This design was run with modified .lib files in place of the original ASAP7 PDK's. Gate delays, capacitances and power were changed (see the excerpt below), so these are not the results of the original ASAP7. The PDK's .lef, .gds and wire RC files are unchanged.

===== src/rtl/arb_req_client.sv =====
// Requester agent for one round-robin arbiter port: queues jobs, requests, streams beats while granted.
// Optional grant-wait timeout is enabled by defining ARB_REQ_CLIENT_TIMEOUT_EN.
module arb_req_client #(
  parameter int DATA_W  = 8,
  parameter int LEN_W   = 4,
  parameter int DEPTH   = 4,
  parameter int TIMEOUT = 15
) (
  input  logic              clk,
  input  logic              rst,
  input  logic              job_valid,
  output logic              job_ready,
  input  logic [LEN_W-1:0]  job_len,
  input  logic [DATA_W-1:0] job_data,
  output logic              req,
  input  logic              grant,
  output logic              bus_valid,
  output logic [DATA_W-1:0] bus_data,
  output logic              bus_last,
  output logic              busy,
  output logic              err_timeout
);

  localparam int AW = $clog2(DEPTH);

  typedef enum logic [1:0] {IDLE, REQ, XFER, REL} state_t;

  state_t state, state_nxt;

  logic [LEN_W-1:0]  len_mem  [DEPTH];
  logic [DATA_W-1:0] data_mem [DEPTH];
  logic [AW-1:0]     wr_ptr, rd_ptr;
  logic [AW:0]       count;
  logic [LEN_W-1:0]  cnt, cnt_nxt;
  logic [LEN_W-1:0]  head_len;
  logic [DATA_W-1:0] head_data;
  logic              push, pop;
  logic              fifo_empty;
  logic              timeout_hit;

  // Handshakes: a job is pushed on any edge where job_valid && job_ready; a beat
  // is transferred on any edge where bus_valid is high (bus_valid mirrors grant in XFER).
  assign job_ready  = (count != (AW+1)'(DEPTH));
  assign fifo_empty = (count == '0);
  assign push       = job_valid && job_ready;
  assign head_len   = len_mem[rd_ptr];
  assign head_data  = data_mem[rd_ptr];
  assign req        = (state == REQ) || (state == XFER);
  assign busy       = !fifo_empty || (state != IDLE);

  always_ff @(posedge clk) begin
    if (push) begin
      len_mem[wr_ptr]  <= job_len;
      data_mem[wr_ptr] <= job_data;
    end
  end

  always_ff @(posedge clk) begin
    if (rst) begin
      wr_ptr <= '0;
      rd_ptr <= '0;
      count  <= '0;
      state  <= IDLE;
      cnt    <= '0;
    end else begin
      if (push) wr_ptr <= wr_ptr + 1'b1;
      if (pop)  rd_ptr <= rd_ptr + 1'b1;
      case ({push, pop})
        2'b10:   count <= count + 1'b1;
        2'b01:   count <= count - 1'b1;
        default: count <= count;
      endcase
      state <= state_nxt;
      cnt   <= cnt_nxt;
    end
  end

  always_comb begin
    state_nxt = state;
    cnt_nxt   = cnt;
    pop       = 1'b0;
    bus_valid = 1'b0;
    bus_data  = '0;
    bus_last  = 1'b0;
    case (state)
      IDLE: if (!fifo_empty) state_nxt = REQ;
      REQ: begin
        if (grant) begin
          state_nxt = XFER;
          cnt_nxt   = '0;
        end else if (timeout_hit) begin
          pop       = 1'b1;
          state_nxt = REL;
        end
      end
      XFER: begin
        // A low grant stalls here: no beat, counter holds, job stays at the head.
        bus_valid = grant;
        bus_data  = head_data + DATA_W'(cnt);
        bus_last  = grant && (cnt == head_len);
        if (grant) cnt_nxt = cnt + 1'b1;
        if (bus_last) begin
          pop       = 1'b1;
          state_nxt = REL;
        end
      end
      REL: state_nxt = fifo_empty ? IDLE : REQ;
      default: state_nxt = IDLE;
    endcase
  end

`ifdef ARB_REQ_CLIENT_TIMEOUT_EN
  localparam int TW = $clog2(TIMEOUT + 1);
  logic [TW-1:0] tcnt;

  // tcnt is zero on every entry to REQ because it clears whenever state is not REQ.
  assign timeout_hit = (state == REQ) && !grant && (tcnt == TW'(TIMEOUT - 1));

  always_ff @(posedge clk) begin
    if (rst || state != REQ) tcnt <= '0;
    else                     tcnt <= tcnt + 1'b1;
    if (rst) err_timeout <= 1'b0;
    else     err_timeout <= timeout_hit;
  end
`else
  assign timeout_hit = 1'b0;
  assign err_timeout = 1'b0;
`endif

endmodule


===== config.mk =====
export PLATFORM = asap7
export DESIGN_NAME = arb_req_client
export DESIGN_NICKNAME = d
export VERILOG_FILES = /design/src/rtl/arb_req_client.sv
export SDC_FILE = /design/constraint.sdc
export NUM_CORES = 1
export LEC_CHECK = 0
export CAP_MARGIN = 20
export CORE_UTILIZATION = 60
export CORNER = TC
export CTS_CLUSTER_DIAMETER = 10
export DETAILED_ROUTE_END_ITERATION = 10
export DONT_BUFFER_PORTS = 1
export PLACE_DENSITY_LB_ADDON = 0.15
export SYNTH_ARGS = -nofsm -noshare
export SYNTH_HDL_FRONTEND = slang
export SYNTH_SLANG_ARGS = --single-unit
export TC_NLDM_LIB_FILES = /design/modified/asap7sc7p5t_AO_RVT_TT_nldm_211120.lib /design/modified/asap7sc7p5t_INVBUF_RVT_TT_nldm_220122.lib /design/modified/asap7sc7p5t_OA_RVT_TT_nldm_211120.lib /design/modified/asap7sc7p5t_SIMPLE_RVT_TT_nldm_211120.lib /design/modified/asap7sc7p5t_SEQ_RVT_TT_nldm_220123.lib

===== constraint.sdc =====
# times in ps, capacitances in fF
create_clock -name clk -period 530 [get_ports clk]
set_input_delay 53 -clock clk [delete_from_list [all_inputs] [get_ports clk]]
set_output_delay 53 -clock clk [all_outputs]
set_load 5 [all_outputs]

===== asap7_excerpts/config.mk =====
# Excerpt of asap7/config.mk
# A value set with ?= is a default, which the design's own settings replace.
export DONT_USE_CELLS          = *x1p*_ASAP7* *xp*_ASAP7*
export DONT_USE_CELLS          += SDF* ICG*
export PLACE_DENSITY ?= 0.60
export MIN_ROUTING_LAYER       ?= M2
export MIN_CLK_ROUTING_LAYER   ?= M4
export MAX_ROUTING_LAYER       ?= M7

===== asap7_excerpts/tech.lef =====
# Excerpt of asap7/lef/asap7_tech_1x_201209.lef
LAYER M1
  TYPE ROUTING ;
  DIRECTION VERTICAL ;
  PITCH 0.036 ;
  WIDTH 0.018 ;
END M1
LAYER M2
  TYPE ROUTING ;
  DIRECTION HORIZONTAL ;
  WIDTH 0.018 ;
  PITCH 0.045 0.036 ;
END M2
LAYER M3
  TYPE ROUTING ;
  DIRECTION VERTICAL ;
  PITCH 0.036 ;
  WIDTH 0.018 ;
END M3
LAYER M4
  TYPE ROUTING ;
  DIRECTION HORIZONTAL ;
  PITCH 0.048 ;
  WIDTH 0.024 ;
END M4
LAYER M5
  TYPE ROUTING ;
  DIRECTION VERTICAL ;
  PITCH 0.048 ;
  WIDTH 0.024 ;
END M5
LAYER M6
  TYPE ROUTING ;
  DIRECTION HORIZONTAL ;
  PITCH 0.064 ;
  WIDTH 0.032 ;
END M6
LAYER M7
  TYPE ROUTING ;
  DIRECTION VERTICAL ;
  PITCH 0.064 ;
  WIDTH 0.032 ;
  TYPE ROUTING ;
  DIRECTION VERTICAL ;
END M7
# Excerpt of asap7/lef/asap7sc7p5t_28_R_1x_220121a.lef
SITE asap7sc7p5t
  CLASS CORE ;
  SIZE 0.054 BY 0.270 ;
END asap7sc7p5t

===== asap7_excerpts/setRC.tcl =====
# Excerpt of asap7/setRC.tcl
# kohm/um and fF/um, for estimates until the routed wires are extracted.
set_layer_rc -layer M2 -resistance 4.62311E-02 -capacitance 1.84542E-01
set_layer_rc -layer M3 -resistance 3.63251E-02 -capacitance 1.53955E-01
set_layer_rc -layer M4 -resistance 2.03083E-02 -capacitance 1.89434E-01
set_layer_rc -layer M5 -resistance 1.93005E-02 -capacitance 1.71593E-01
set_layer_rc -layer M6 -resistance 1.18619E-02 -capacitance 1.76146E-01
set_layer_rc -layer M7 -resistance 1.25311E-02 -capacitance 1.47030E-01
set_wire_rc -signal -resistance 3.23151E-02 -capacitance 1.73323E-01
set_wire_rc -clock -resistance 5.13971E-02 -capacitance 1.44549E-01

===== asap7_excerpts/modified/cells.lib =====
/* modified .lib: these are not the original PDK's values */
/* An excerpt, not the whole library; the values are the modified ones that the flow read. It holds,
   for a selection of cell families, the type with the most total area after synthesis of run 1. It
   also covers part of the worst setup path after layout of run 1. Delay tables are given for some
   arcs of that path, cut to the rows and columns near its slews and loads. Where several tables fit
   an arc's edges, the slowest sets its delay; tables that set no delay on this path are left out.
   Further tables are examples, with their first few index points only. All files have the units and
   conditions of the first. Everything else is left out. */
/* /design/modified/asap7sc7p5t_AO_RVT_TT_nldm_211120.lib (modified) */
library (asap7sc7p5t_AO_RVT_TT_nldm_211120) {
  delay_model : table_lookup;
  capacitive_load_unit (1,ff);
  leakage_power_unit : "1pW";
  time_unit : "1ps";
  voltage_unit : "1V";
  nom_voltage : 0.7;
  lu_table_template (delay_template_7x7_x1) {
    variable_1 : input_net_transition;
    variable_2 : total_output_net_capacitance;
  }
  power_lut_template (power_template_7x7_x1) {
    variable_1 : input_transition_time;
    variable_2 : total_output_net_capacitance;
  }
  cell (AO21x1_ASAP7_75t_R) {
    area : 0.08748;
    leakage_power () {
      value : 112.84;
    }
    pin (Y) {
      direction : output;
      function : "(A1 * A2) + (B)";
      internal_power () {
        related_pin : "B";
        when : "(!A1 * !A2)";
        rise_power (power_template_7x7_x1) {
          index_1 ("5, 10, 20");
          index_2 ("0.72, 1.44");
          values ( \
            "0.145544, 0.151381", \
            "0.139553, 0.145061", \
            "0.133684, 0.138326" \
          );
        }
      }
    }
    pin (A1) {
      direction : input;
      capacitance : 0.422579;
    }
    pin (A2) {
      direction : input;
      capacitance : 0.433215;
    }
    pin (B) {
      direction : input;
      capacitance : 0.43376;
    }
  }
  cell (AO32x2_ASAP7_75t_R) {
    area : 0.13122;
    pin (Y) {
      direction : output;
      function : "(A1 * A2 * A3) + (B1 * B2)";
      timing () {
        related_pin : "A1";
        timing_sense : positive_unate;
        timing_type : combinational;
        when : "(A2 * A3 * B1 * !B2)";
        cell_rise (delay_template_7x7_x1) {
          index_1 ("5, 10, 20");
          index_2 ("2.88, 5.76");
          values ( \
            "35.5043, 43.425", \
            "37.0676, 44.976", \
            "40.4874, 48.3992" \
          );
        }
      }
    }
    pin (A1) {
      direction : input;
      capacitance : 0.386383;
    }
    pin (A2) {
      direction : input;
      capacitance : 0.316659;
    }
    pin (A3) {
      direction : input;
      capacitance : 0.352636;
    }
    pin (B1) {
      direction : input;
      capacitance : 0.337793;
    }
    pin (B2) {
      direction : input;
      capacitance : 0.305021;
    }
  }
}
/* /design/modified/asap7sc7p5t_INVBUF_RVT_TT_nldm_220122.lib (modified) */
library (asap7sc7p5t_INVBUF_RVT_TT_nldm_211120) {
  lu_table_template (delay_template_7x7_x1) {
    variable_1 : input_net_transition;
    variable_2 : total_output_net_capacitance;
  }
  cell (BUFx2_ASAP7_75t_R) {
    area : 0.0729;
    leakage_power () {
      value : 109.141;
    }
    pin (Y) {
      direction : output;
      function : "A";
    }
    pin (A) {
      direction : input;
      capacitance : 0.395366;
    }
  }
  cell (BUFx3_ASAP7_75t_R) {
    area : 0.08748;
    pin (Y) {
      direction : output;
      function : "A";
      timing () {
        related_pin : "A";
        timing_sense : positive_unate;
        timing_type : combinational;
        cell_fall (delay_template_7x7_x1) {
          index_1 ("20, 40");
          index_2 ("1.44, 2.88");
          values ( \
            "21.582, 23.7517", \
            "27.664, 29.9464" \
          );
        }
      }
    }
    pin (A) {
      direction : input;
      capacitance : 0.465897;
    }
  }
  cell (INVx1_ASAP7_75t_R) {
    area : 0.04374;
    leakage_power () {
      value : 27.1142;
    }
    pin (Y) {
      direction : output;
      function : "!A";
      timing () {
        related_pin : "A";
        timing_sense : negative_unate;
        timing_type : combinational;
        cell_rise (delay_template_7x7_x1) {
          index_1 ("5, 10");
          index_2 ("0.72, 1.44");
          values ( \
            "8.49579, 12.1047", \
            "10.7002, 14.2876" \
          );
        }
      }
    }
    pin (A) {
      direction : input;
      capacitance : 0.539337;
    }
  }
}
/* /design/modified/asap7sc7p5t_OA_RVT_TT_nldm_211120.lib (modified) */
library (asap7sc7p5t_OA_RVT_TT_nldm_211120) {
  lu_table_template (delay_template_7x7_x1) {
    variable_1 : input_net_transition;
    variable_2 : total_output_net_capacitance;
  }
  cell (OA211x2_ASAP7_75t_R) {
    area : 0.11664;
    leakage_power () {
      value : 125.172;
    }
    pin (Y) {
      direction : output;
      function : "(A1 * B * C) + (A2 * B * C)";
      timing () {
        related_pin : "C";
        timing_sense : positive_unate;
        timing_type : combinational;
        when : "(A1 * !A2 * B)";
        cell_rise (delay_template_7x7_x1) {
          index_1 ("10, 20, 40");
          index_2 ("1.44, 2.88");
          values ( \
            "25.1855, 28.8821", \
            "26.841, 30.5296", \
            "29.7262, 33.4288" \
          );
        }
      }
    }
    pin (A1) {
      direction : input;
      capacitance : 0.458806;
    }
    pin (A2) {
      direction : input;
      capacitance : 0.485894;
    }
    pin (B) {
      direction : input;
      capacitance : 0.370183;
    }
    pin (C) {
      direction : input;
      capacitance : 0.380187;
    }
  }
}
/* /design/modified/asap7sc7p5t_SIMPLE_RVT_TT_nldm_211120.lib (modified) */
library (asap7sc7p5t_SIMPLE_RVT_TT_nldm_211120) {
  lu_table_template (delay_template_7x7_x1) {
    variable_1 : input_net_transition;
    variable_2 : total_output_net_capacitance;
  }
  power_lut_template (power_template_7x7_x1) {
    variable_1 : input_transition_time;
    variable_2 : total_output_net_capacitance;
  }
  cell (AND2x2_ASAP7_75t_R) {
    area : 0.08748;
    leakage_power () {
      value : 77.8887;
    }
    pin (Y) {
      direction : output;
      function : "(A * B)";
    }
    pin (A) {
      direction : input;
      capacitance : 0.478493;
    }
    pin (B) {
      direction : input;
      capacitance : 0.521059;
    }
  }
  cell (AND4x2_ASAP7_75t_R) {
    area : 0.11664;
    pin (Y) {
      direction : output;
      function : "(A * B * C * D)";
      timing () {
        related_pin : "D";
        timing_sense : positive_unate;
        timing_type : combinational;
        cell_rise (delay_template_7x7_x1) {
          index_1 ("20, 40");
          index_2 ("1.44, 2.88");
          values ( \
            "52.1924, 58.6382", \
            "55.9277, 62.376" \
          );
        }
      }
    }
    pin (A) {
      direction : input;
      capacitance : 0.588161;
    }
    pin (B) {
      direction : input;
      capacitance : 0.545643;
    }
    pin (C) {
      direction : input;
      capacitance : 0.543196;
    }
    pin (D) {
      direction : input;
      capacitance : 0.560158;
    }
  }
  cell (FAx1_ASAP7_75t_R) {
    area : 0.20412;
    pin (CON) {
      direction : output;
      function : "(!A * !B) + (!A * !CI) + (!B * !CI)";
      timing () {
        related_pin : "B";
        timing_sense : negative_unate;
        timing_type : combinational;
        when : "(!A * CI)";
        cell_rise (delay_template_7x7_x1) {
          index_1 ("20, 40");
          index_2 ("0.72, 1.44, 2.88");
          values ( \
            "37.2534, 45.9661, 62.8787", \
            "46.4674, 55.3356, 72.2505" \
          );
        }
      }
    }
    pin (SN) {
      direction : output;
      function : "(A * B * !CI) + (A * !B * CI) + (!A * B * CI) + (!A * !B * !CI)";
    }
    pin (A) {
      direction : input;
      capacitance : 1.38849;
    }
    pin (B) {
      direction : input;
      capacitance : 1.5175;
    }
    pin (CI) {
      direction : input;
      capacitance : 1.13579;
    }
  }
  cell (MAJx2_ASAP7_75t_R) {
    area : 0.13122;
    leakage_power () {
      value : 92.4213;
    }
    pin (Y) {
      direction : output;
      function : "(A * B) + (A * C) + (B * C)";
    }
    pin (A) {
      direction : input;
      capacitance : 0.45419;
    }
    pin (B) {
      direction : input;
      capacitance : 0.85706;
    }
    pin (C) {
      direction : input;
      capacitance : 0.728848;
    }
  }
  cell (NAND2x1_ASAP7_75t_R) {
    area : 0.08748;
    leakage_power () {
      value : 76.6378;
    }
    pin (Y) {
      direction : output;
      function : "(!A) + (!B)";
      timing () {
        related_pin : "B";
        timing_sense : negative_unate;
        timing_type : combinational;
        cell_rise (delay_template_7x7_x1) {
          index_1 ("5, 10");
          index_2 ("0.72, 1.44");
          values ( \
            "14.1439, 19.2908", \
            "17.0722, 22.1232" \
          );
        }
      }
    }
    pin (A) {
      direction : input;
      capacitance : 0.841656;
    }
    pin (B) {
      direction : input;
      capacitance : 0.841781;
    }
  }
  cell (NOR2x1_ASAP7_75t_R) {
    area : 0.08748;
    leakage_power () {
      value : 36.9283;
    }
    pin (Y) {
      direction : output;
      function : "(!A * !B)";
      internal_power () {
        related_pin : "B";
        rise_power (power_template_7x7_x1) {
          index_1 ("5, 10");
          index_2 ("0.72, 1.44");
          values ( \
            "0.200711, 0.204645", \
            "0.194348, 0.200401" \
          );
        }
      }
    }
    pin (A) {
      direction : input;
      capacitance : 1.08147;
    }
    pin (B) {
      direction : input;
      capacitance : 1.09855;
    }
  }
  cell (NOR2x2_ASAP7_75t_R) {
    area : 0.1458;
    pin (Y) {
      direction : output;
      function : "(!A * !B)";
      timing () {
        related_pin : "A";
        timing_sense : negative_unate;
        timing_type : combinational;
        cell_fall (delay_template_7x7_x1) {
          index_1 ("5, 10, 20");
          index_2 ("1.44, 2.88, 5.76");
          values ( \
            "13.2318, 16.9807, 24.1949", \
            "15.776, 19.4879, 26.7635", \
            "20.5156, 24.8033, 32.1108" \
          );
        }
      }
    }
    pin (A) {
      direction : input;
      capacitance : 2.08525;
    }
    pin (B) {
      direction : input;
      capacitance : 2.2149;
    }
  }
  cell (OR2x2_ASAP7_75t_R) {
    area : 0.08748;
    pin (Y) {
      direction : output;
      function : "(A) + (B)";
      timing () {
        related_pin : "B";
        timing_sense : positive_unate;
        timing_type : combinational;
        cell_rise (delay_template_7x7_x1) {
          index_1 ("80, 160, 320");
          index_2 ("1.44, 2.88");
          values ( \
            "45.1711, 49.6324", \
            "58.0214, 62.8175", \
            "75.1479, 80.7051" \
          );
        }
      }
    }
    pin (A) {
      direction : input;
      capacitance : 0.456045;
    }
    pin (B) {
      direction : input;
      capacitance : 0.468688;
    }
  }
  cell (OR3x1_ASAP7_75t_R) {
    area : 0.08748;
    leakage_power () {
      value : 60.2598;
    }
    pin (Y) {
      direction : output;
      function : "(A) + (B) + (C)";
    }
    pin (A) {
      direction : input;
      capacitance : 0.532358;
    }
    pin (B) {
      direction : input;
      capacitance : 0.497756;
    }
    pin (C) {
      direction : input;
      capacitance : 0.498013;
    }
  }
  cell (TIELOx1_ASAP7_75t_R) {
    area : 0.04374;
    leakage_power () {
      value : 0.877463;
    }
    pin (L) {
      direction : output;
      function : "0";
    }
  }
  cell (XNOR2x2_ASAP7_75t_R) {
    area : 0.16038;
    leakage_power () {
      value : 203.422;
    }
    pin (Y) {
      direction : output;
      function : "(A * B) + (!A * !B)";
    }
    pin (A) {
      direction : input;
      capacitance : 1.00183;
    }
    pin (B) {
      direction : input;
      capacitance : 0.968558;
    }
  }
  cell (XOR2x1_ASAP7_75t_R) {
    area : 0.17496;
    pin (Y) {
      direction : output;
      function : "(A * !B) + (!A * B)";
      timing () {
        related_pin : "A";
        timing_sense : positive_unate;
        timing_type : combinational;
        when : "!B";
        cell_rise (delay_template_7x7_x1) {
          index_1 ("20, 40");
          index_2 ("0.72, 1.44");
          values ( \
            "34.2769, 39.02", \
            "41.5181, 46.2567" \
          );
        }
      }
    }
    pin (A) {
      direction : input;
      capacitance : 1.56457;
    }
    pin (B) {
      direction : input;
      capacitance : 1.56826;
    }
  }
}
/* /design/modified/asap7sc7p5t_SEQ_RVT_TT_nldm_220123.lib (modified) */
library (asap7sc7p5t_SEQ_RVT_TT_nldm_220123) {
  lu_table_template (delay_template_7x7) {
    variable_1 : input_net_transition;
    variable_2 : total_output_net_capacitance;
  }
  power_lut_template (passive_power_template_7x1) {
    variable_1 : input_transition_time;
  }
  cell (DFFHQNx1_ASAP7_75t_R) {
    area : 0.2916;
    leakage_power () {
      value : 151.626;
    }
    pin (QN) {
      direction : output;
      function : "IQN";
      timing () {
        related_pin : "CLK";
        timing_sense : non_unate;
        timing_type : rising_edge;
        cell_fall (delay_template_7x7) {
          index_1 ("10, 20, 40");
          index_2 ("1.44, 2.88, 5.76, 11.52");
          values ( \
            "54.9848, 63.7173, 76.7653, 98.4231", \
            "58.4214, 67.152, 80.2033, 101.869", \
            "64.3323, 73.0612, 86.1147, 107.796" \
          );
        }
      }
    }
    pin (CLK) {
      direction : input;
      capacitance : 0.394031;
      internal_power () {
        when : "(!D * !QN)";
        fall_power (passive_power_template_7x1) {
          index_1 ("5, 10");
          values ( \
            "0.900924, 0.895536" \
          );
        }
      }
    }
    pin (D) {
      direction : input;
      capacitance : 0.463822;
    }
    ff (IQN,IQNN) {
      clocked_on : "CLK";
      next_state : "!D";
    }
  }
}

Results with the modified .lib:
* Yosys cells after proc, flatten, opt, wreduce, memory -nomap -nowiden
Memories as Yosys holds them, arrays and structs flattened. A register that Yosys moved wholly into a read port is not among the register bits.
Index checks and enable logic that the tools add are counted.
** Word-level totals
- Register bits :: 13
- Bits in latches :: 0
- RAM bits :: 48
- ROM bits :: 0
- Input port bits :: 16
- Output and inout port bits :: 14
- Logic and storage cells :: 56
- Memories :: 2
** Memory list
- data_mem :: words 4, width 8, read ports 1, clocked after Yosys merged registers in 1, write ports 1, RTL line 31 : logic [DATA_W-1:0] data_mem [DEPTH];
- len_mem :: words 4, width 4, read ports 1, clocked after Yosys merged registers in 1, write ports 1, RTL line 30 : logic [LEN_W-1:0] len_mem [DEPTH];
** Cells by class
- Add/subtract/negate cells :: 6
- Multiply operators :: 0
- Div/mod/pow operators :: 0
- $lt $le $gt $ge :: 0
- Eq/ne operators :: 11
- Shifts and indexed selects :: 0
- Multiplexer cells :: 20
- Bitwise logic cells :: 0
- Reductions and logical operators :: 12
** Operator list (count)
- $mux W2 :: 7
- $add A8 B4 Y8 :: 1
- $mux W4 :: 2
- $mux W8 :: 1
- $pmux W2 S4 :: 1
- $pmux W4 S2 :: 1
- $mux W1 :: 7
- $eq A2 B2 Y1 const B :: 3
- $ne A2 B2 Y1 const B :: 3
- $pmux W3 S2 :: 1
- $reduce_and A3 Y1 :: 2
- $reduce_bool A2 Y1 :: 3
- $add A2 B1 Y2 const B :: 2
- $add A4 B1 Y4 const B :: 1
- $eq A2 B1 Y1 const B :: 2
- $eq A4 B4 Y1 :: 1
- $add A3 B1 Y3 const B :: 1
- $logic_not A3 Y1 :: 1
- $ne A3 B3 Y1 const B :: 1
- $sub A3 B1 Y3 const B :: 1
- $logic_and A1 B1 Y1 :: 2
- $logic_not A2 Y1 :: 1
- $logic_or A1 B1 Y1 :: 2
- $ne A2 B1 Y1 const B :: 1
- $logic_not A1 Y1 :: 1

* Longest topological paths before layout
Gate-level depths: netlist of run 1.
- Depth after elaboration :: 6
- Gate-level depth with buffers :: 11
- Depth with buffers taken out :: 9

* Worst setup path before layout of run 1
Ideal clock, no wire load.
- Path kind :: reg2out
- Start point :: register (tool-made name)
- End point :: output port bus_data[7]
- Arrival time :: 421.3 ps
- Setup slack :: 55.7 ps
- Stages on the path, launching flop included :: 12
- Path buffers :: 2
- Cell sequence :: DFFHQNx1 > BUFx12f > BUFx12f > NAND2x1 > OA211x2 > OAI21x1 > FAx1 > OR2x2 > AO32x2 > AND4x2 > XOR2x1 > AND2x2
** RTL lines
- to (decl) :: RTL line 18 : output logic [DATA_W-1:0] bus_data,

* Cells and area after synthesis of run 1, for the excerpt's cell types
** Cells by type
- DFFHQNx1 :: count 63, total area 18.371 um2
- AO21x1 :: count 57, total area 4.986 um2
- NOR2x1 :: count 56, total area 4.899 um2
- BUFx2 :: count 60, total area 4.374 um2
- OA211x2 :: count 22, total area 2.566 um2
- NAND2x1 :: count 24, total area 2.100 um2
- INVx1 :: count 34, total area 1.487 um2
- AND2x2 :: count 14, total area 1.225 um2
- OR3x1 :: count 11, total area 0.962 um2
- OR2x2 :: count 10, total area 0.875 um2
- XNOR2x2 :: count 5, total area 0.802 um2
- BUFx3 :: count 7, total area 0.612 um2
- XOR2x1 :: count 2, total area 0.350 um2
- MAJx2 :: count 2, total area 0.262 um2
- FAx1 :: count 1, total area 0.204 um2
- NOR2x2 :: count 1, total area 0.146 um2
- AO32x2 :: count 1, total area 0.131 um2
- AND4x2 :: count 1, total area 0.117 um2
- TIELOx1 :: count 1, total area 0.044 um2
- other types (22) :: count 59, total area 8.354 um2
- all cells :: count 431, total area 52.867 um2

* Cell delays on the worst setup path of the routed design of run 1
With extracted wires. A load is pins plus wire; the timer also models wire resistance, so a delay can differ from the table's value at that load.
** Launch
- Path kind :: reg2out
- Launch clock arrival :: 57.8 ps
** Arcs
- DFFHQNx1 :: pins CLK->QN, transitions rise->fall, input wire delay 0.0 ps, input transition 32.1 ps, output load 2.97 fF, arc delay 71.1 ps
- BUFx3 :: pins A->Y, transitions fall->fall, input wire delay 0.2 ps, input transition 37.6 ps, output load 1.87 fF, arc delay 27.6 ps
- NAND2x1 :: pins B->Y, transitions fall->rise, input wire delay 0.1 ps, input transition 9.8 ps, output load 0.46 fF, arc delay 15.1 ps
- OA211x2 :: pins C->Y, transitions rise->rise, input wire delay 0.0 ps, input transition 27.6 ps, output load 2.05 fF, arc delay 29.5 ps
- NOR2x2 :: pins A->Y, transitions rise->fall, input wire delay 0.1 ps, input transition 15.2 ps, output load 2.29 fF, arc delay 20.6 ps
- FAx1 :: pins B->CON, transitions fall->rise, input wire delay 0.2 ps, input transition 21.6 ps, output load 1.83 fF, arc delay 51.2 ps
- OR2x2 :: pins B->Y, transitions rise->rise, input wire delay 0.1 ps, input transition 83.4 ps, output load 0.53 fF, arc delay 42.9 ps
- AO32x2 :: pins A1->Y, transitions rise->rise, input wire delay 0.0 ps, input transition 12.4 ps, output load 4.05 fF, arc delay 40.9 ps
- AND4x2 :: pins D->Y, transitions rise->rise, input wire delay 0.5 ps, input transition 31.3 ps, output load 1.62 fF, arc delay 55.1 ps
- XOR2x1 :: pins A->Y, transitions rise->rise, input wire delay 0.1 ps, input transition 24.4 ps, output load 1.08 fF, arc delay 38.2 ps
- AND2x4 :: pins A->Y, transitions rise->rise, input wire delay 0.0 ps, input transition 27.6 ps, output load 5.14 fF, arc delay 36.1 ps
** End of the path
- Arrival time :: 488.1 ps
- Required time :: 477.0 ps
- Setup slack :: -11.1 ps

Results with the modified .lib:
==> results of run 1 <==
## power breakdown
part	switching [uW]	total (uW)	leakage (uW)	internal, uW
registers	32.6	367	0.00946	334
clock network	48.6	81.9	0.000912	33.3
logic	54.2	145	0.0213	91.2
## area by class of cell
class	count	area share (%)
clock inverter	6	0.9666
tap	68	3.756
timing repair buffer	35	5.717
sequential	63	34.80
inverter	35	2.927
clock buffer	10	1.464
tie	1	0.08285
multi-input combinational	256	50.29
## cell usage in the layout (no fill, tap or decap), types with 4 or more instances in the layout
master    netlist  routed
OR2x2          10      10
AND2x2         14      11
XNOR2x2         5       5
AO21x1         57      57
BUFx2          60      24
OA21x2          4       4
OA211x2        22      22
AND3x1          8       8
NOR2x1         56      55
BUFx3           7      17
AND2x4          4       7
DFFHQNx1       63      63
OR3x1          11      11
INVx1          34      34
NAND2x1        24      24
OAI21x1        10      10
## cell families after synthesis
| group | Yosys count |
|---|---|
| adder cells (fa/ha/maj) | 3 |
| AND/OR/NAND/NOR | 136 |
| flip-flops | 63 |
| XOR/XNOR | 12 |
| buffers and inverters | 111 |
| AO/OA/AOI/OAI | 105 |
| other | 1 |
## worst max-delay path, stage by stage, from the launching register on
cell and delay [ps]:
DFFHQNx1 71, BUFx3 28, NAND2x1 15, OA211x2 29
NOR2x2 21, FAx1 51, OR2x2 43, AO32x2 41
AND4x2 55, XOR2x1 38, AND2x4 36
## how the worst min path moves through the flow
stage	from	end	slack, ps
6_report	rst	cnt[2]$_SDFFE_PP0P_	10
3_5_place_dp	rst	cnt[2]$_SDFFE_PP0P_	50
4_1_cts	rst	count[1]$_SDFFE_PP0P_	4
2_1_floorplan	rd_ptr[1]$_SDFFE_PP0P_	flip-flop	72
3_3_place_gp	rst	cnt[2]$_SDFFE_PP0P_	50
5_1_grt	rst	cnt[2]$_SDFFE_PP0P_	4
## repair_timing
action                                 CTS  global route
hold buffers                            13             1
pin swaps                               12             8
endpoints found under the hold margin   52             1
gates cloned                             1             0
setup buffers                            8             4
gates resized for setup                  5             2
setup endpoints to repair                4             4
## routing by layer
metal / vias up / share of wire, % / track usage (%)
M6: 0 / 0 / 0
M1: 1286 / - / -
M7: - / 0 / 0
M2: 1619 / 45 / 18.94
M3: 108 / 46 / 14.72
M5: 0 / 2.6 / 2.649
M4: 23 / 6.5 / 2.715
## registers in the layout, summed over array words and instances, names as in the netlist, named ones only
register  count
cnt           4
count         3
data_mem     32
len_mem      16
rd_ptr        2
state         2
wr_ptr        2
## cells in the mapped netlist (4+ instances only)
| master | count | area share [%] |
|---|---|---|
| NAND2x1 | 24 | 4.0 |
| AND2x4 | 4 | 1.1 |
| AND3x1 | 8 | 1.3 |
| NOR2x1 | 56 | 9.3 |
| OA211x2 | 22 | 4.9 |
| INVx1 | 34 | 2.8 |
| OA21x2 | 4 | 0.77 |
| AO21x1 | 57 | 9.4 |
| DFFHQNx1 | 63 | 35 |
| BUFx3 | 7 | 1.2 |
| XNOR2x2 | 5 | 1.5 |
| AND2x2 | 14 | 2.3 |
| OR3x1 | 11 | 1.8 |
| OR2x2 | 10 | 1.7 |
| BUFx6f | 4 | 1.1 |
| OAI21x1 | 10 | 2.2 |
| BUFx2 | 60 | 8.3 |
## metrics by stage
step                      cell area (sq um)  std cells
after global routing                  52.79        474
after detailed placement              49.08        431
after CTS                             52.25        469
after floorplan                       52.87        431
after global placement                49.08        431
final                                 52.79        474
==> key figures, run 1 <==
STA
  – Fin worst setup slack: -11.05 ps
  – Clock skew: 5.419 ps
  – Fin. Hold Viols: 0
  – RSZ-0062 raised after global routing: true
  – Worst slew margin: 71.27%
  – Hold slack: 9.774 ps
  – Final setup viols: 2
  – Crit path time final: 541.1 ps
  – Pins over their slew limit: 0
  – Period utilisation layout: 102.1%
  – Worst-Margin Slew: 91.95 ps
  – Setup TNS: -15.75 ps
  – Max Freq: 1.848 GHz

Logic synthesis
  – Simple-Gate Fraction of Synth Area: 23.97%
  – Register area share after synthesis: 34.75%
  – Synth warn: 1
  – Xor/xnor share of the synthesized area: 3.751%
  – Synth Net Count: 448
  – Post-synth cell types: 41
  – Syn_area_per_cell: 0.1227 sq um
  – Synth Flop Type: DFFHQNx1
  – Post-synthesis compound-gate area fraction: 21.18%
  – FF+latch count, synth: 63
  – Async S/R FF share, synth: 0%
  – Post-synthesis adder-cell area fraction: 0.8825%
  – Largest family of logic cells by synthesized area: simple AND/OR/NAND/NOR gates
  – Cell Area, Synth: 52.87 sq um
  – Post-Syn Instances: 431

Worst setup path
  – Worst setup EP type: output port
  – Worst setup endpoint: bus_data[7]
  – FF-to-FF path depth: 9
  – Required time of the critical path: 477 ps
  – Critical path class: flip-flop to output port
  – CP max FO: 4
  – Worst EP arrival: 488 ps
  – Setup crit start kind: flip-flop
  – R2R setup slack: 88 ps
  – Worst flop-to-flop path endpoint: count[0]$_SDFFE_PP0P_

Clock network
  – H-tree lvl count: 3
  – Root Driver: BUFx2
  – Max clock buf depth: 2
  – Total CTS buffers: 9
  – Worst-Skew Late Latency: 58 ps
  – Clk slew on worst S/H paths: 32 ps
  – Clk sinks: 63
  – TritonCTS clock tree: done

Die
  – # rows: 34
  – Chip height: 11.39 microns
  – Die W: 11.39 microns
  – Die ar.: 129.6 sq um
  – CORE AREA: 85.76 sq um
  – Starting Density: 61.65%
  – I/O pins: 30

Drt
  – Antenna viol nets, final: 0
  – Final WL: 775 microns
  – First drt pass iteration count: 4
  – Routed length on M4: 50 microns
  – WL per Instance: 1.635 microns
  – DR iter-0 viols: 54
  – DR DRC count: 0
  – Vias per inst: 6.405
  – M3 Wirelength: 353 microns
  – Vias: 3036
  – M2 wire length: 350 microns

Placement
  – GP Congestion: 0.5414
  – Dpl ws: 24.13 ps
  – I/O Buffers: 0
  – Detailed Place HPWL: 544.1 microns

Global route
  – GRT Total Usage: 7.951%
  – Vias in the first global route: 2824
  – First-pass GRT wire length: 1.290 mm
  – Pin count of the biggest net entering global routing: 26
  – Total gr overflow: 0

Outcome
  – Outcome: finished with violations
  – Violated checks: negative setup slack

Finish
  – Share of layout cells above drive strength 1: 31.28%
  – Fill cells: 484
  – Synth-to-Final Area Change: -0.1377%
  – Layout Nets: 418
  – Util after Layout: 61.56%
  – FF/Latch Area: 18.37 sq um
  – Area of the multi-input gates: 26.55 sq um
  – N_diodes: 0

Pwr
  – Leakage: 0.03164 uW
  – Tot Pwr: 594.3 uW
  – Max VDD drop: 0.002737 V
  – Pwr/cell area: 11260 nW/um^2

Hold path
  – Hold Path Cell Cnt: 2
  – Hold WC Path Type: input pin to flip-flop

Flow run
  – Maxcap violations: 0
Note: power is estimated with default switching activity, not from simulation.
==> run 2: changes to the inputs <==
CORE_ASPECT_RATIO = 0.9   (was unset)
TNS_END_PERCENT = 30   (was unset)
Results with the modified .lib:
==> run 2 against run 1 <==
  * The run now ends clean
  * Sequential cell count stayed put
  * Cell count down 1.9%
  * Clock power shrank 4.6%
  * Combinational power is essentially flat
  * Routed wire length rose by 2.6%
  * Fmax increased by 2.6%
  * Total power shrank 1.1%
  * Critical path depth stayed put
  * Critical path type unchanged
  * Critical endpoint unchanged
  * Largest power group unchanged
  * Highest routed layer unchanged
==> key figures, run 2 (synthesized netlist as in run 1, its figures left out) <==
Worst setup path
  – Worst setup EP type: output port (unchanged)
  – CP max FO: 3 (was 4)
  – Worst EP arrival: 474 ps (was 488 ps)
  – FF-to-FF path depth: 9 (unchanged)
  – Setup crit start kind: flip-flop (unchanged)
  – Required time of the critical path: 477 ps (about the same)
  – Critical path class: flip-flop to output port (unchanged)

Finish
  – Max reg flops: 32 (unchanged)
  – Commonest non-fill, non-tap cell in the layout: DFFHQNx1 (unchanged)
  – Layout Nets: 414 (was 418)
  – Top reg by flops: data_mem (unchanged)
  – Largest registers: data_mem x32, len_mem x16, cnt x4 (unchanged)
  – N_diodes: 0 (unchanged)
  – Share of layout cells above drive strength 1: 30.92% (was 31.28%)
  – Commonest non-fill, non-tap cells in the layout: DFFHQNx1 (63), AO21x1 (57), NOR2x1 (55) (unchanged)
  – Synth-to-Final Area Change: -1.296% (was -0.1377%)
  – Non-filler cells, final: 465 (was 474)

Placement
  – GP Congestion: 0.5479 (was 0.5414)
  – Dpl ws: 34.02 ps (was 24.13 ps)
  – I/O Buffers: 0 (unchanged)
  – DP Cell Count: 428 (was 431)
  – Detailed Place HPWL: 556 microns (was 544.1 microns)

Global route
  – First-pass GRT wire length: 1.313 mm (was 1.290 mm)
  – GRT Total Usage: 7.958% (was 7.951%)
  – Vias in the first global route: 2849 (was 2824)
  – Pin count of the biggest net entering global routing: 26 (unchanged)
  – Total gr overflow: 0 (unchanged)

Drt
  – Vias: 3060 (was 3036)
  – Final WL: 795 microns (was 775 microns)
  – DR iter-0 viols: 73 (was 54)
  – Vias per inst: 6.581 (was 6.405)
  – Highest Signal Layer: M5 (unchanged)
  – M2 wire length: 349 microns (was 350 microns)
  – Routed length on M4: 54 microns (was 50 microns)
  – First drt pass iteration count: 4 (unchanged)
  – M3 Wirelength: 372 microns (was 353 microns)
  – DR DRC count: 0 (unchanged)
  – Antenna viol nets, final: 0 (unchanged)
  – WL per Instance: 1.710 microns (was 1.635 microns)

STA
  – Fin. Hold Viols: 0 (unchanged)
  – Period utilisation layout: 99.49% (was 102.1%)
  – Fin worst setup slack: 2.678 ps (was -11.05 ps)
  – Clock skew: 4.544 ps (was 5.419 ps)
  – Worst-Margin Slew: 91.16 ps (was 91.95 ps)
  – Worst slew margin: 71.51% (was 71.27%)
  – Pins over their slew limit: 0 (unchanged)
  – Crit path time final: 527.3 ps (was 541.1 ps)
  – Final setup viols: 0 (was 2)
  – Max Freq: 1.896 GHz (was 1.848 GHz)
  – RSZ-0062 raised after global routing: true (unchanged)

Outcome
  – Outcome: completed (was finished with violations)

Die
  – Die ar.: 129.7 sq um (was 129.6 sq um)
  – Die W: 11.89 microns (was 11.39 microns)
  – Starting Density: 62.26% (was 61.65%)
  – I/O pins: 30 (unchanged)
  – CORE AREA: 84.91 sq um (was 85.76 sq um)
  – Chip height: 10.91 microns (was 11.39 microns)
  – # rows: 32 (was 34)

Hold path
  – Hold Path Cell Cnt: 2 (unchanged)
  – Hold WC Path Type: input pin to flip-flop (unchanged)

Clock network
  – Total CTS buffers: 9 (unchanged)
  – H-tree lvl count: 3 (unchanged)
  – Clk sinks: 63 (unchanged)
  – Root Driver: BUFx2 (unchanged)
  – Max clock buf depth: 2 (unchanged)
  – TritonCTS clock tree: done (unchanged)
  – Worst-Skew Late Latency: 56 ps (was 58 ps)
  – Clk slew on worst S/H paths: 30 ps (was 32 ps)

Pwr
  – Pwr/cell area: 11260 nW/um^2 (about the same)
  – Max VDD drop: 0.003131 V (was 0.002737 V)
  – Leakage: 0.03100 uW (was 0.03164 uW)

Flow run
  – Maxcap violations: 0 (unchanged)
## run 2: metal layers
metal  vias up  GRT usage [%]
M1        1278              -
M2        1670          18.85
M3          92          15.24
M4          20          3.196
M5           0          1.736
M6           0              0
M7           -              0
## run 2: final timing paths
kind | start | endpoint | slack, ps
worst max-delay path | flip-flop | bus_data[7] | 3
worst min-delay path | rst | count[1]$_SDFFE_PP0P_ | 6
worst max register to register | flip-flop | count[0]$_SDFFE_PP0P_ | 91
worst min register to register | rd_ptr[1]$_SDFFE_PP0P_ | flip-flop | 77
## run 2: per-stage QoR
step	cell area (sq um)	total power (uW)	utilization, %	hold slack [ps]	setup TNS [ps]
floorplan	52.87	551.5	-	72.44	0
global placement	49.05	513.6	57.76	49.31	0
detailed placement	49.05	514.5	57.76	50.08	0
CTS	52.09	589.0	61.35	3.878	0
global route	52.18	603.0	61.45	1.286	-25.92
finish	52.18	587.7	61.45	6.444	0
## run 2: critical path, stage by stage (launching register included)
cell and delay [ps]:
DFFHQNx1 64, BUFx3 26, NAND2x1 17, OA211x2 32, NOR2x2 18, FAx1 45, OR2x2 45, AO32x2 40
AND4x2 54, XOR2x1 39, AND2x4 37
## run 2: cell type report
class / count / area (sq um)
flip-flops and latches: 63 / 18.37
clock buffers: 9 / 0.6561
multi-input cells: 256 / 26.49
fillers: 470 / 32.73
well taps: 64 / 1.866
repair buffers: 31 / 2.624
inverters: 35 / 1.575
tie cells: 1 / 0.04374
clock inverters: 6 / 0.5540
## run 2: where the power goes
part / internal (uW) / switching, uW
clock: 29.8 / 48.3
sequential: 334 / 32.5
combinational: 89.5 / 53.1
## run 2: what timing repair did
action / 4_1_cts / 5_1_grt
resized for setup: 2 / 3
endpoints found under the hold margin: 52 / 0
endpoints found under the setup margin: 4 / 3
gates cloned: 1 / 0
pin swaps: 8 / 1
hold buffers: 13 / 0
setup buffers: 8 / 0
